==> config.mk <==
export PLATFORM = asap7
export DESIGN_NAME = uart_tx_arbiter
export DESIGN_NICKNAME = d
export VERILOG_FILES = /design/src/rtl/uart_tx_arbiter.sv
export SDC_FILE = /design/constraint.sdc
export NUM_CORES = 1
export LEC_CHECK = 0
export ABC_AREA = 1
export BUFFER_PORTS_ARGS = -buffer_cell BUFx2_ASAP7_75t_R
export CORE_AREA = 1.5 1.5 5.6 5.8
export CORNER = WC
export CTS_CLUSTER_DIAMETER = 10
export CTS_CLUSTER_SIZE = 28
export DETAILED_ROUTE_END_ITERATION = 10
export DIE_AREA = 0 0 7.1 7.3
export PLACE_DENSITY = 0.72
export SLEW_MARGIN = 5
export SYNTH_ARGS = -nofsm -noshare
export SYNTH_HDL_FRONTEND = slang
export SYNTH_SLANG_ARGS = --single-unit
==> constraint.sdc <==
# times in ps, capacitances in fF
create_clock -name CLK -period 809 [get_ports CLK]
set_clock_uncertainty 15 [all_clocks]
set_input_delay 40.45 -clock CLK [delete_from_list [all_inputs] [get_ports CLK]]
set_output_delay 40.45 -clock CLK [all_outputs]
set_load 0.5 [all_outputs]
==> src/rtl/uart_tx_arbiter.sv <==
// Two-requester byte-stream arbiter that feeds one shared UART transmitter.
// Grants are packet-locked; defining UART_TX_ARB_TIMEOUT_EN adds an idle grant timeout.
module uart_tx_arbiter #(
  parameter int unsigned IDLE_TIMEOUT = 255
) (
  input  logic       CLK,
  input  logic       RST_N,
  input  logic [7:0] req0_data,
  input  logic       req0_valid,
  input  logic       req0_last,
  output logic       req0_ready,
  input  logic [7:0] req1_data,
  input  logic       req1_valid,
  input  logic       req1_last,
  output logic       req1_ready,
  output logic [7:0] out_data,
  output logic       out_valid,
  input  logic       out_ready,
  output logic       out_src,
  output logic       busy,
  output logic       timeout_evt
);

  localparam int unsigned CNT_W = 16;

  typedef enum logic [1:0] {
    S_IDLE  = 2'd0,
    S_LOCK0 = 2'd1,
    S_LOCK1 = 2'd2
  } state_e;

  state_e state_q, state_d;
  logic   rr_q, rr_d;
  logic   xfer_c;
  logic   xfer_last_c;
  logic   tmo_c;

  if ((IDLE_TIMEOUT < 1) || (IDLE_TIMEOUT > 65535)) begin : g_bad_timeout
    $error("uart_tx_arbiter: IDLE_TIMEOUT must be within 1..65535");
  end

  // A byte moves only when the granted stream and the transmitter handshake.
  assign xfer_c      = out_valid & out_ready;
  assign xfer_last_c = xfer_c & ((state_q == S_LOCK1) ? req1_last : req0_last);

  always_ff @(posedge CLK) begin
    if (!RST_N) begin
      state_q <= S_IDLE;
      rr_q    <= 1'b0;
    end else begin
      state_q <= state_d;
      rr_q    <= rr_d;
    end
  end

  always_comb begin
    state_d = state_q;
    rr_d    = rr_q;
    case (state_q)
      S_IDLE: begin
        if (req0_valid && (!req1_valid || !rr_q)) begin
          state_d = S_LOCK0;
        end else if (req1_valid) begin
          state_d = S_LOCK1;
        end
      end
      S_LOCK0: begin
        if (xfer_last_c || tmo_c) begin
          state_d = S_IDLE;
          rr_d    = 1'b1;
        end
      end
      S_LOCK1: begin
        if (xfer_last_c || tmo_c) begin
          state_d = S_IDLE;
          rr_d    = 1'b0;
        end
      end
      default: state_d = S_IDLE;
    endcase
  end

  // Granted requester is wired straight through; the other one is stalled.
  always_comb begin
    out_data   = 8'h00;
    out_valid  = 1'b0;
    req0_ready = 1'b0;
    req1_ready = 1'b0;
    out_src    = 1'b0;
    busy       = 1'b0;
    case (state_q)
      S_LOCK0: begin
        out_data   = req0_data;
        out_valid  = req0_valid;
        req0_ready = out_ready;
        busy       = 1'b1;
      end
      S_LOCK1: begin
        out_data   = req1_data;
        out_valid  = req1_valid;
        req1_ready = out_ready;
        out_src    = 1'b1;
        busy       = 1'b1;
      end
      default: ;
    endcase
  end

`ifdef UART_TX_ARB_TIMEOUT_EN
  logic [CNT_W-1:0] cnt_q, cnt_d;
  logic [CNT_W-1:0] cnt_inc;
  logic             tmo_q;

  // Counts non-transfer cycles while a grant is held.
  always_comb begin
    cnt_inc = cnt_q + CNT_W'(1);
    cnt_d   = '0;
    tmo_c   = 1'b0;
    if ((state_q != S_IDLE) && !xfer_c) begin
      tmo_c = (cnt_inc == CNT_W'(IDLE_TIMEOUT));
      cnt_d = tmo_c ? '0 : cnt_inc;
    end
  end

  always_ff @(posedge CLK) begin
    if (!RST_N) begin
      cnt_q <= '0;
      tmo_q <= 1'b0;
    end else begin
      cnt_q <= cnt_d;
      tmo_q <= tmo_c;
    end
  end

  assign timeout_evt = tmo_q;
`else
  assign tmo_c       = 1'b0;
  assign timeout_evt = 1'b0;
`endif

endmodule

==> flow_metrics.py, run 1 <==
metrics = {
    "synth": {
        "netlist_top_cells_area": "AO22x1 19%, DFFHQNx1 16%, AOI21x1 8.4%, OAI21x1 8.4%, AND3x1 6.3%",
        "avgSynthCellArea_sq_um": 0.113,
        "ys.flop_type": "DFFHQNx1",
        "yosys_warnings": 1,
        "yosys.area_share.adder": 0,
        "yosysTopAreaCell": "AO22x1",
        "synth_compound_area_frac": 0.389,
        "synth_commonest_cells": "8 x AO22x1, 6 x INVx1, 4 x AND3x1, 4 x AOI21x1, 4 x OAI21x1",
        "synth_seq_area_share": 0.158,
        "yosys.area_share.xor_xnor": 0,
        "synth_most_common_cell": "AO22x1",
        "synth_seq_cells": 3,
        "syn_nets": 72,
        "synth_comb_area_leader": "compound AO/OA/AOI/OAI gates",
        "async_flop_share": 0,
        "netlist_area_sq_um": 5.54,
        "synth_simple_gate_area_frac": 0.321,
        "synth_top_area_frac": 0.189,
        "synth_cell_types": 19,
        "synthCells": 49,
    },
    "floorplanning": {
        "die_y_um": 7.30,
        "rows": 15,
        "io_pins": 37,
        "core_sq_um": 16.4,
        "start_util": 0.338,
        "fp.dieW_um": 7.10,
        "fp.dieArea_sq_um": 51.8,
    },
    "grt": {
        "overflow": 0,
        "grt_pass1_wl_um": 264,
        "grt_max_degree": 12,
        "grt_pass1_vias": 549,
        "grtUsageTotal": 0.0419,
    },
    "critical_path": {
        "crit_path_start": "state_q[0]",
        "r2r_start": "state_q[0]",
        "cpMostUsedCell": "NOR2x1",
        "worst-setup-path-type": "flop to output pin",
        "max_stage_delay_ps": 121,
        "crit_fanout": 11,
        "path_cells": "INVx2 > NOR2x1 > NOR2x1 > INVx1 > BUFx2",
        "cp.arrival_ps": 368,
        "required_ps": 754,
        "cp-start-kind": "flop",
        "crit_slowest_cell": "DFFHQNx1",
        "end_kind": "output pin",
    },
    "sta": {
        "finalCritPeriodShare": 0.523,
        "slew_headroom": 0.635,
        "max_freq_mhz": 2360,
        "drv_slew": 0,
        "worstMarginPinSlew_ps": 117,
        "fin_setup_tns_ps": 0,
        "rsz0062_at_grt": "false",
        "hold_viol": 0,
        "setup_viol": 0,
        "worst_slack_ps": 386,
        "fin_crit_ps": 423,
    },
    "clocking": {
        "path_clk_slew_ps": 14,
        "cts_hold_buf": 0,
        "cts_tree": "done",
        "insertion_delay_ps": 50,
        "postCtsSetupRepairBufs": 0,
        "root_buffer": "BUFx2",
        "cts_inserted_buffers": 3,
        "cts_resized": 0,
        "htreeDepth": 1,
        "cts_buffer_depth": 2,
        "cts_num_sinks": 3,
    },
    "power_and_ir_drop": {
        "ir_drop_v": 0.000605,
        "power.total_mw": 0.0285,
        "power_density_nw_per_um2": 3160,
        "p_leak_nw": 100,
    },
    "finish": {
        "fin_nets": 109,
        "diodes": 0,
        "drive_above_1_share": 0.553,
        "syn2layout_area_growth_pct": 62.9,
        "final_area_sq_um": 9.03,
        "post-route-util": 0.550,
    },
    "status": {
        "status": "completed",
    },
    "detailed_routing": {
        "wirelength_um": 173,
        "vias": 576,
        "drt_iter0_markers": 1,
        "wl_per_cell_um": 1.50,
        "antenna_left": 0,
        "vias_per_cell": 5.01,
        "dr.pass1.iters": 2,
        "drc": 0,
    },
    "hold_path": {
        "min_from": "RST_N",
        "hold_path.class": "input pin to flop",
    },
    "placement": {
        "dpl.hpwl_um": 154,
        "portBuffers": 35,
        "dp_worst_setup_slack_ps": 406,
        "gp_congestion": 0.468,
        "placed_cell_area_sq_um": 8.73,
    },
    "job": {
        "maxCapViolCount": 0,
    },
}
[stage by stage]
| stage | hold WS, ps | instances |
|---|---|---|
| 2_1_floorplan | 31.7 | 49 |
| 3_3_place_gp | 63.2 | 111 |
| 3_5_place_dp | 63.9 | 111 |
| 4_1_cts | 8.90 | 115 |
| 5_1_grt | 8.01 | 115 |
| 6_report | 9.15 | 115 |
[critical path: cells and delay by family, from the launching register on]
| kind | cells | cell delay [ps] |
|---|---|---|
| buf+inv | 3 | 91 |
| flops | 1 | 121 |
| simple gates | 2 | 103 |
[logic make-up (layout without fill, tap and decap cells)]
logic type / Yosys count / count (layout)
AOI/OAI and AO/OA: 17 / 17
and+or+nand+nor: 16 / 16
buffers and inverters: 12 / 48
DFF: 3 / 3
other: 1 / 1
[placed cells by master (no fill, tap or decap)]
cell type	Yosys	routed
DFFHQNx1	3	3
OAI21x1	4	4
NOR2x1	2	2
OR3x1	1	1
AND3x1	4	4
BUFx2	2	39
AND2x2	1	1
NAND2x2	2	2
AOI211x1	1	1
NAND2x1	2	2
TIELOx1	1	1
AO22x1	8	8
NOR2x2	2	2
INVx1	6	6
INVx2	2	2
NAND3x1	2	2
INVx3	1	1
AOI21x1	4	4
[state kept, by name, summed over array words and instances (netlist names)]
signal	cells
state_q	2
rr_q	1
[layer usage]
layer	wire length [um]	global-route usage	vias up	part of all wire
M1	-	-	237	-
M2	76	0.0951	278	0.44
M3	61	0.0612	47	0.35
M4	24	0.0219	14	0.14
M5	11	0.0305	0	0.064
M6	0	0	0	0
M7	0	0	-	0
[power breakdown]
| group | total, mW | internal, mW | switching, mW |
|---|---|---|---|
| registers | 0.00596 | 0.00461 | 0.00134 |
| logic | 0.0170 | 0.00822 | 0.00865 |
| clock network | 0.00562 | 0.00383 | 0.00178 |
| total | 0.0285 | 0.0167 | 0.0118 |
[area by class of cell]
cell class | instances | area (sq um)
fillers | 126 | 7.38
repair buffers | 35 | 2.55
multi-input cells | 33 | 3.94
clock buffers | 4 | 0.292
inverters | 9 | 0.452
well taps | 30 | 0.875
flip-flops and latches | 3 | 0.875
tie cells | 1 | 0.0437
[worst paths after layout]
| kind | cells after the start | to | slack (ps) |
|---|---|---|---|
| max | 5 | busy | 386 |
| min | 3 | state_q[1] | 9 |
| max reg2reg | 7 | state_q[1] | 411 |
| min reg2reg | 1 | rr_q | 78 |
No activity file was read; power rests on OpenSTA's default activity.
==> run 2: changes to the inputs <==
Settings changed: ABC_AREA 1 to 0, CORE_AREA 1.5 1.5 5.6 5.8 to unset, CORE_MARGIN set to 1.5, CORE_UTILIZATION set to 34, DIE_AREA 0 0 7.1 7.3 to unset, PLACE_DENSITY 0.72 to 0.75.
Clock period 809 ps to 380 ps, I/O delays scaled along.
==> run 2 against run 1 <==
  * Clock power up 110%
  * Synthesized area down 1.3%
  * First-iteration DRC count rose to 26 times the previous value
  * Total power up 31%
  * Cell count down 6.1%
  * Die area down 5.2%
  * Sequential power up 61%
  * Design area down 4.5%
  * Non-clock buffer count up 1
  * Worst setup slack worse by 370 ps
==> flow_metrics.py, run 2 <==
metrics = {
    "finish": {
        "fin_nets": 104,
        "syn2layout_area_growth_pct": 57.6,
        "final_common_cell": "BUFx2",
        "layout_common_cells": "40 x BUFx2, 8 x AO22x2, 3 x AND2x2, 3 x NAND2x1",
        "drive_above_1_share": 0.750,
        "regMostFlops": "state_q",
        "reg.largest.list": "state_q: 2 flops, rr_q: 1 flops",
        "largest_reg_flops": 2,
        "diodes": 0,
        "final_area_sq_um": 8.62,
    },
    "floorplanning": {
        "fp.dieArea_sq_um": 49.1,
        "core_sq_um": 15.1,
        "die_y_um": 7.01,
        "fp.dieW_um": 7.01,
        "start_util": 0.362,
        "rows": 14,
        "io_pins": 37,
    },
    "critical_path": {
        "max_stage_delay_ps": 121,
        "end_kind": "output pin",
        "cp.arrival_ps": 331,
        "crit_fanout": 10,
        "path_cells": "INVx3 > AND2x2 > AO22x2 > BUFx2",
        "crit_slowest_cell": "DFFHQNx1",
        "crit_family": "flip-flops",
        "required_ps": 346,
        "reg2reg_depth": 3,
        "cp_num_buf_inv": 2,
        "worst-setup-path-type": "flop to output pin",
        "path_depth": 4,
        "cp-start-kind": "flop",
    },
    "sta": {
        "slew_headroom": 0.633,
        "setup_viol": 0,
        "rsz0062_at_grt": "false",
        "hold_viol": 0,
        "finalCritPeriodShare": 0.959,
        "drv_slew": 0,
        "fin_setup_tns_ps": 0,
        "worstMarginPinSlew_ps": 118,
        "max_freq_mhz": 2740,
        "fin_crit_ps": 365,
    },
    "power_and_ir_drop": {
        "power.internal_mw": 0.0266,
        "power_density_nw_per_um2": 4350,
        "power_frac_clock": 0.319,
        "comb_power_share": 0.425,
        "power.share.switching": 0.288,
        "p_switching_mw": 0.0108,
        "seq_power_share": 0.255,
        "p_leak_nw": 105,
        "ir_drop_v": 0.000911,
    },
    "synth": {
        "netlist_top_cells_area": "AO22x2 21%, DFFHQNx1 16%, BUFx6f 8.0%, AND5x2 5.3%, AND2x2 4.8%",
        "synth_seq_cells": 3,
        "synth_most_common_cell": "AO22x2",
        "async_flop_share": 0,
        "synth_top_area_frac": 0.213,
        "synth_compound_area_frac": 0.339,
        "yosys.area_share.xor_xnor": 0,
        "yosys.area_share.adder": 0,
        "synth_comb_area_leader": "simple AND/OR/NAND/NOR gates",
        "synth_commonest_cells": "8 x AO22x2, 3 x AND2x2, 3 x BUFx6f, 3 x DFFHQNx1, 3 x NAND2x1",
        "yosys_warnings": 1,
        "synth_simple_gate_area_frac": 0.344,
        "syn_nets": 68,
        "synth_cell_types": 23,
        "yosysTopAreaCell": "AO22x2",
        "avgSynthCellArea_sq_um": 0.122,
        "netlist_area_sq_um": 5.47,
        "synthCells": 45,
        "ys.flop_type": "DFFHQNx1",
        "synth_seq_area_share": 0.160,
    },
    "hold_path": {
        "whs_path_depth": 3,
        "hold_path.class": "input pin to flop",
    },
    "detailed_routing": {
        "vias": 597,
        "drc": 0,
        "antenna_left": 0,
        "wl_per_cell_um": 1.51,
        "drt_iter0_markers": 26,
        "wirelength_um": 163,
        "dr.pass1.iters": 3,
        "vias_per_cell": 5.53,
    },
    "job": {
        "maxCapViolCount": 0,
    },
    "clocking": {
        "cts_tree": "done",
        "cts_inserted_buffers": 3,
        "cts_buffer_depth": 2,
        "root_buffer": "BUFx2",
        "path_clk_slew_ps": 14,
        "htreeDepth": 1,
        "insertion_delay_ps": 51,
        "cts_num_sinks": 3,
    },
    "placement": {
        "placed_cell_area_sq_um": 8.24,
        "portBuffers": 35,
        "dpl.hpwl_um": 140,
        "gp_congestion": 0.495,
    },
    "grt": {
        "grt_pass1_wl_um": 254,
        "grt_pass1_vias": 568,
        "grt_max_degree": 11,
        "overflow": 0,
        "grtUsageTotal": 0.0412,
    },
    "status": {
        "status": "completed",
    },
}
run 2: changes by cell type after synthesis, sizes merged, moves of 2 or more:
cell   change
OA211      +2
NAND3      -2
AOI21      -4
AND4       +2
OAI21      -4
NOR2       -3
INV        -5
AO21       +2
BUF        +2
AND3       -2
AND2       +3
OR2        +2
run 2: power by group through the flow:
stage          Combinational [mW]  Sequential [mW]  Clock (mW)
6_report                   0.0160          0.00958      0.0120
5_1_grt                    0.0167          0.00965      0.0127
4_1_cts                    0.0161          0.00950      0.0120
3_5_place_dp               0.0159          0.00970           0
3_3_place_gp               0.0159          0.00966           0
2_1_floorplan              0.0115          0.00861           0
run 2: repair_timing:
item	in CTS	in global routing
setup buffers	0	0
endpoints found under the hold margin	2	0
endpoints found under the setup margin	0	6
resized for setup	0	1
hold buffers	1	0
run 2: metal layers:
metal / routed length (um) / track usage / vias up
M6: 0 / 0 / 0
M5: 24 / 0.0359 / 0
M4: 15 / 0.0244 / 27
M2: 52 / 0.0689 / 280
M7: 0 / 0 / -
M1: - / - / 233
M3: 69 / 0.0760 / 57
run 2: final timing paths:
check / startpoint / endpoint / slack, ps
max: state_q[1] / out_data[6] / 15
min: RST_N / state_q[1] / 13
max reg2reg: state_q[1] / rr_q / 73
min reg2reg: rr_q / state_q[1] / 124
run 2: final cells by class:
class | instances | area, sq um
Fill cell | 101 | 6.49
Multi-Input combinational cell | 32 | 3.73
Timing Repair Buffer | 36 | 2.62
Sequential cell | 3 | 0.889
Tap cell | 28 | 0.816
Clock buffer | 4 | 0.292
Inverter | 4 | 0.219
Tie cell | 1 | 0.0437
run 2: through the flow:
step	power (mW)	hold slack, ps	worst slack (ps)	util	instances
2_1_floorplan	0.0201	7.29	101	-	45
3_3_place_gp	0.0256	41.3	64.4	0.545	103
3_5_place_dp	0.0256	39.8	64.4	0.545	103
4_1_cts	0.0376	12.3	10.7	0.569	108
5_1_grt	0.0391	12.0	3.46	0.570	108
6_report	0.0375	13.4	15.4	0.570	108
run 2: worst min-delay path, delay by kind of cell:
kind                   cells  cell delay [ps]
AND/OR/NAND/NOR            1               25
buffers and inverters      2               52
run 2: kinds of logic (layout without fill, tap and decap cells):
family,after synthesis,count (layout)
buf+inv,9,44
compound gates,14,14
other cells,1,1
simple gates,18,18
flops,3,3
==> run 3: changes to the inputs <==
Settings changed: CELL_PAD_IN_SITES_DETAIL_PLACEMENT set to 0, CELL_PAD_IN_SITES_GLOBAL_PLACEMENT set to 2, CORE_UTILIZATION 34 to 18, HOLD_SLACK_MARGIN set to 6.0.
==> run 3 against run 2 <==
  * Via count shrank 7.0%
  * Register-to-register slack worse by 4 ps
  * Die area is 47% higher
  * Combinational power is essentially flat
  * Largest cell class unchanged
  * Cell count up 9.3%
  * Total power about the same
  * Core utilization down 25 points
  * Flip-flop and latch count unchanged
  * Sequential power up 0.7%
  * Fmax fell by 0.42%
  * Global-route usage shrank 1.3 points
==> flow_metrics.py, run 3 (synthesis results as in run 2) <==
metrics = {
    "floorplanning": {
        "start_util": 0.195,
        "rows": 19,
        "io_pins": 37,
        "fp.dieArea_sq_um": 72.4,
        "fp.dieW_um": 8.51,
        "die_y_um": 8.51,
        "core_sq_um": 28.0,
    },
    "clocking": {
        "path_clk_slew_ps": 14,
        "cts_tree": "done",
        "root_buffer": "BUFx2",
        "cts_buffer_depth": 2,
        "insertion_delay_ps": 50,
        "cts_num_sinks": 3,
        "postCtsSetupRepairBufs": 0,
        "htreeDepth": 1,
        "cts_inserted_buffers": 3,
    },
    "critical_path": {
        "end_kind": "output pin",
        "required_ps": 346,
        "crit_fanout": 10,
        "cp-start-kind": "flop",
        "cp.arrival_ps": 332,
        "worst-setup-path-type": "flop to output pin",
    },
    "power_and_ir_drop": {
        "power_density_nw_per_um2": 4210,
        "ir_drop_v": 0.00124,
        "p_leak_nw": 105,
    },
    "finish": {
        "layout_common_cells": "40 x BUFx2, 8 x AO22x2, 3 x AND2x2, 3 x NAND2x1",
        "final_common_cell": "BUFx2",
        "reg.largest.list": "state_q: 2 flops, rr_q: 1 flops",
        "regMostFlops": "state_q",
        "drive_above_1_share": 0.750,
        "final_area_sq_um": 8.91,
        "fin_nets": 104,
        "largest_reg_flops": 2,
        "syn2layout_area_growth_pct": 62.9,
        "fillCellCount": 152,
        "diodes": 0,
    },
    "sta": {
        "worst_slack_ps": 13.9,
        "fin_crit_ps": 366,
        "hold_ws_ps": 12.0,
        "fin_setup_tns_ps": 0,
        "hold_viol": 0,
        "setup_viol": 0,
        "slew_headroom": 0.614,
        "drv_slew": 0,
        "max_freq_mhz": 2730,
        "finalCritPeriodShare": 0.963,
        "worstMarginPinSlew_ps": 123,
        "rsz0062_at_grt": "false",
    },
    "detailed_routing": {
        "drc": 0,
        "wirelength_um": 172,
        "vias": 555,
        "drt_iter0_markers": 0,
        "dr.pass1.iters": 1,
        "wl_per_cell_um": 1.46,
        "vias_per_cell": 4.70,
        "m4_length_um": 31,
        "wl_m2_um": 81,
        "antenna_left": 0,
        "wl_m3_um": 47,
    },
    "placement": {
        "dpl.hpwl_um": 148,
        "portBuffers": 35,
        "gp_congestion": 0.497,
        "dp_worst_setup_slack_ps": 58.9,
        "placed_cell_area_sq_um": 8.53,
    },
    "grt": {
        "grt_max_degree": 11,
        "grtUsageTotal": 0.0281,
        "grt_pass1_vias": 523,
        "overflow": 0,
        "grt_pass1_wl_um": 250,
    },
    "hold_path": {
        "hold_path.class": "input pin to flop",
    },
    "job": {
        "maxCapViolCount": 0,
    },
    "status": {
        "status": "completed",
    },
}
run 3: cell counts in the layout (fill, tap and decap cells not counted):
Identical to the previous run, type by type.
run 3: worst paths after layout:
path	start	end	slack [ps]	cells after the start
worst max-delay path	state_q[1]	out_data[5]	14	4
worst min-delay path	RST_N	state_q[1]	12	3
worst max register to register	state_q[1]	rr_q	69	3
worst min register to register	rr_q	state_q[1]	123	3
run 3: where the power goes:
part | switching (mW) | internal (mW) | total (mW)
clock | 0.00374 | 0.00816 | 0.0119
sequential | 0.00137 | 0.00827 | 0.00965
combinational | 0.00570 | 0.0102 | 0.0160
run 3: cell type report:
cell class | count | area (sq um) | area share
Clock buffer | 4 | 0.292 | 0.0327
Inverter | 4 | 0.219 | 0.0245
Multi-Input combinational cell | 32 | 3.73 | 0.419
Sequential cell | 3 | 0.889 | 0.0998
Tap cell | 38 | 1.11 | 0.124
Tie cell | 1 | 0.0437 | 0.00491
Timing Repair Buffer | 36 | 2.62 | 0.295
run 3: routing by layer:
layer | track usage | up-vias | part of all wire
M7 | 0 | - | 0
M6 | 0 | 0 | 0
M5 | 0.0161 | 0 | 0.064
M4 | 0.0200 | 10 | 0.18
M3 | 0.0356 | 46 | 0.27
M2 | 0.0701 | 266 | 0.47
M1 | - | 233 | -
run 3: stage by stage:
| stage | power [mW] | cells | utilization |
|---|---|---|---|
| 2_1_floorplan | 0.0201 | 45 | - |
| 3_3_place_gp | 0.0258 | 113 | 0.305 |
| 3_5_place_dp | 0.0258 | 113 | 0.305 |
| 4_1_cts | 0.0379 | 118 | 0.318 |
| 5_1_grt | 0.0394 | 118 | 0.318 |
| 6_report | 0.0375 | 118 | 0.318 |
run 3: critical path, cell delays in order, from the launching register on:
cell	delay, ps
DFFHQNx1	123
INVx3	30
AND2x2	53
AO22x2	44
BUFx2	29
run 3: what timing repair did:
| item | in CTS | in global routing |
|---|---|---|
| hold endpoints to repair | 2 | 0 |
| gates resized for setup | 0 | 1 |
| setup endpoints to repair | 0 | 9 |
| hold buffers | 1 | 0 |
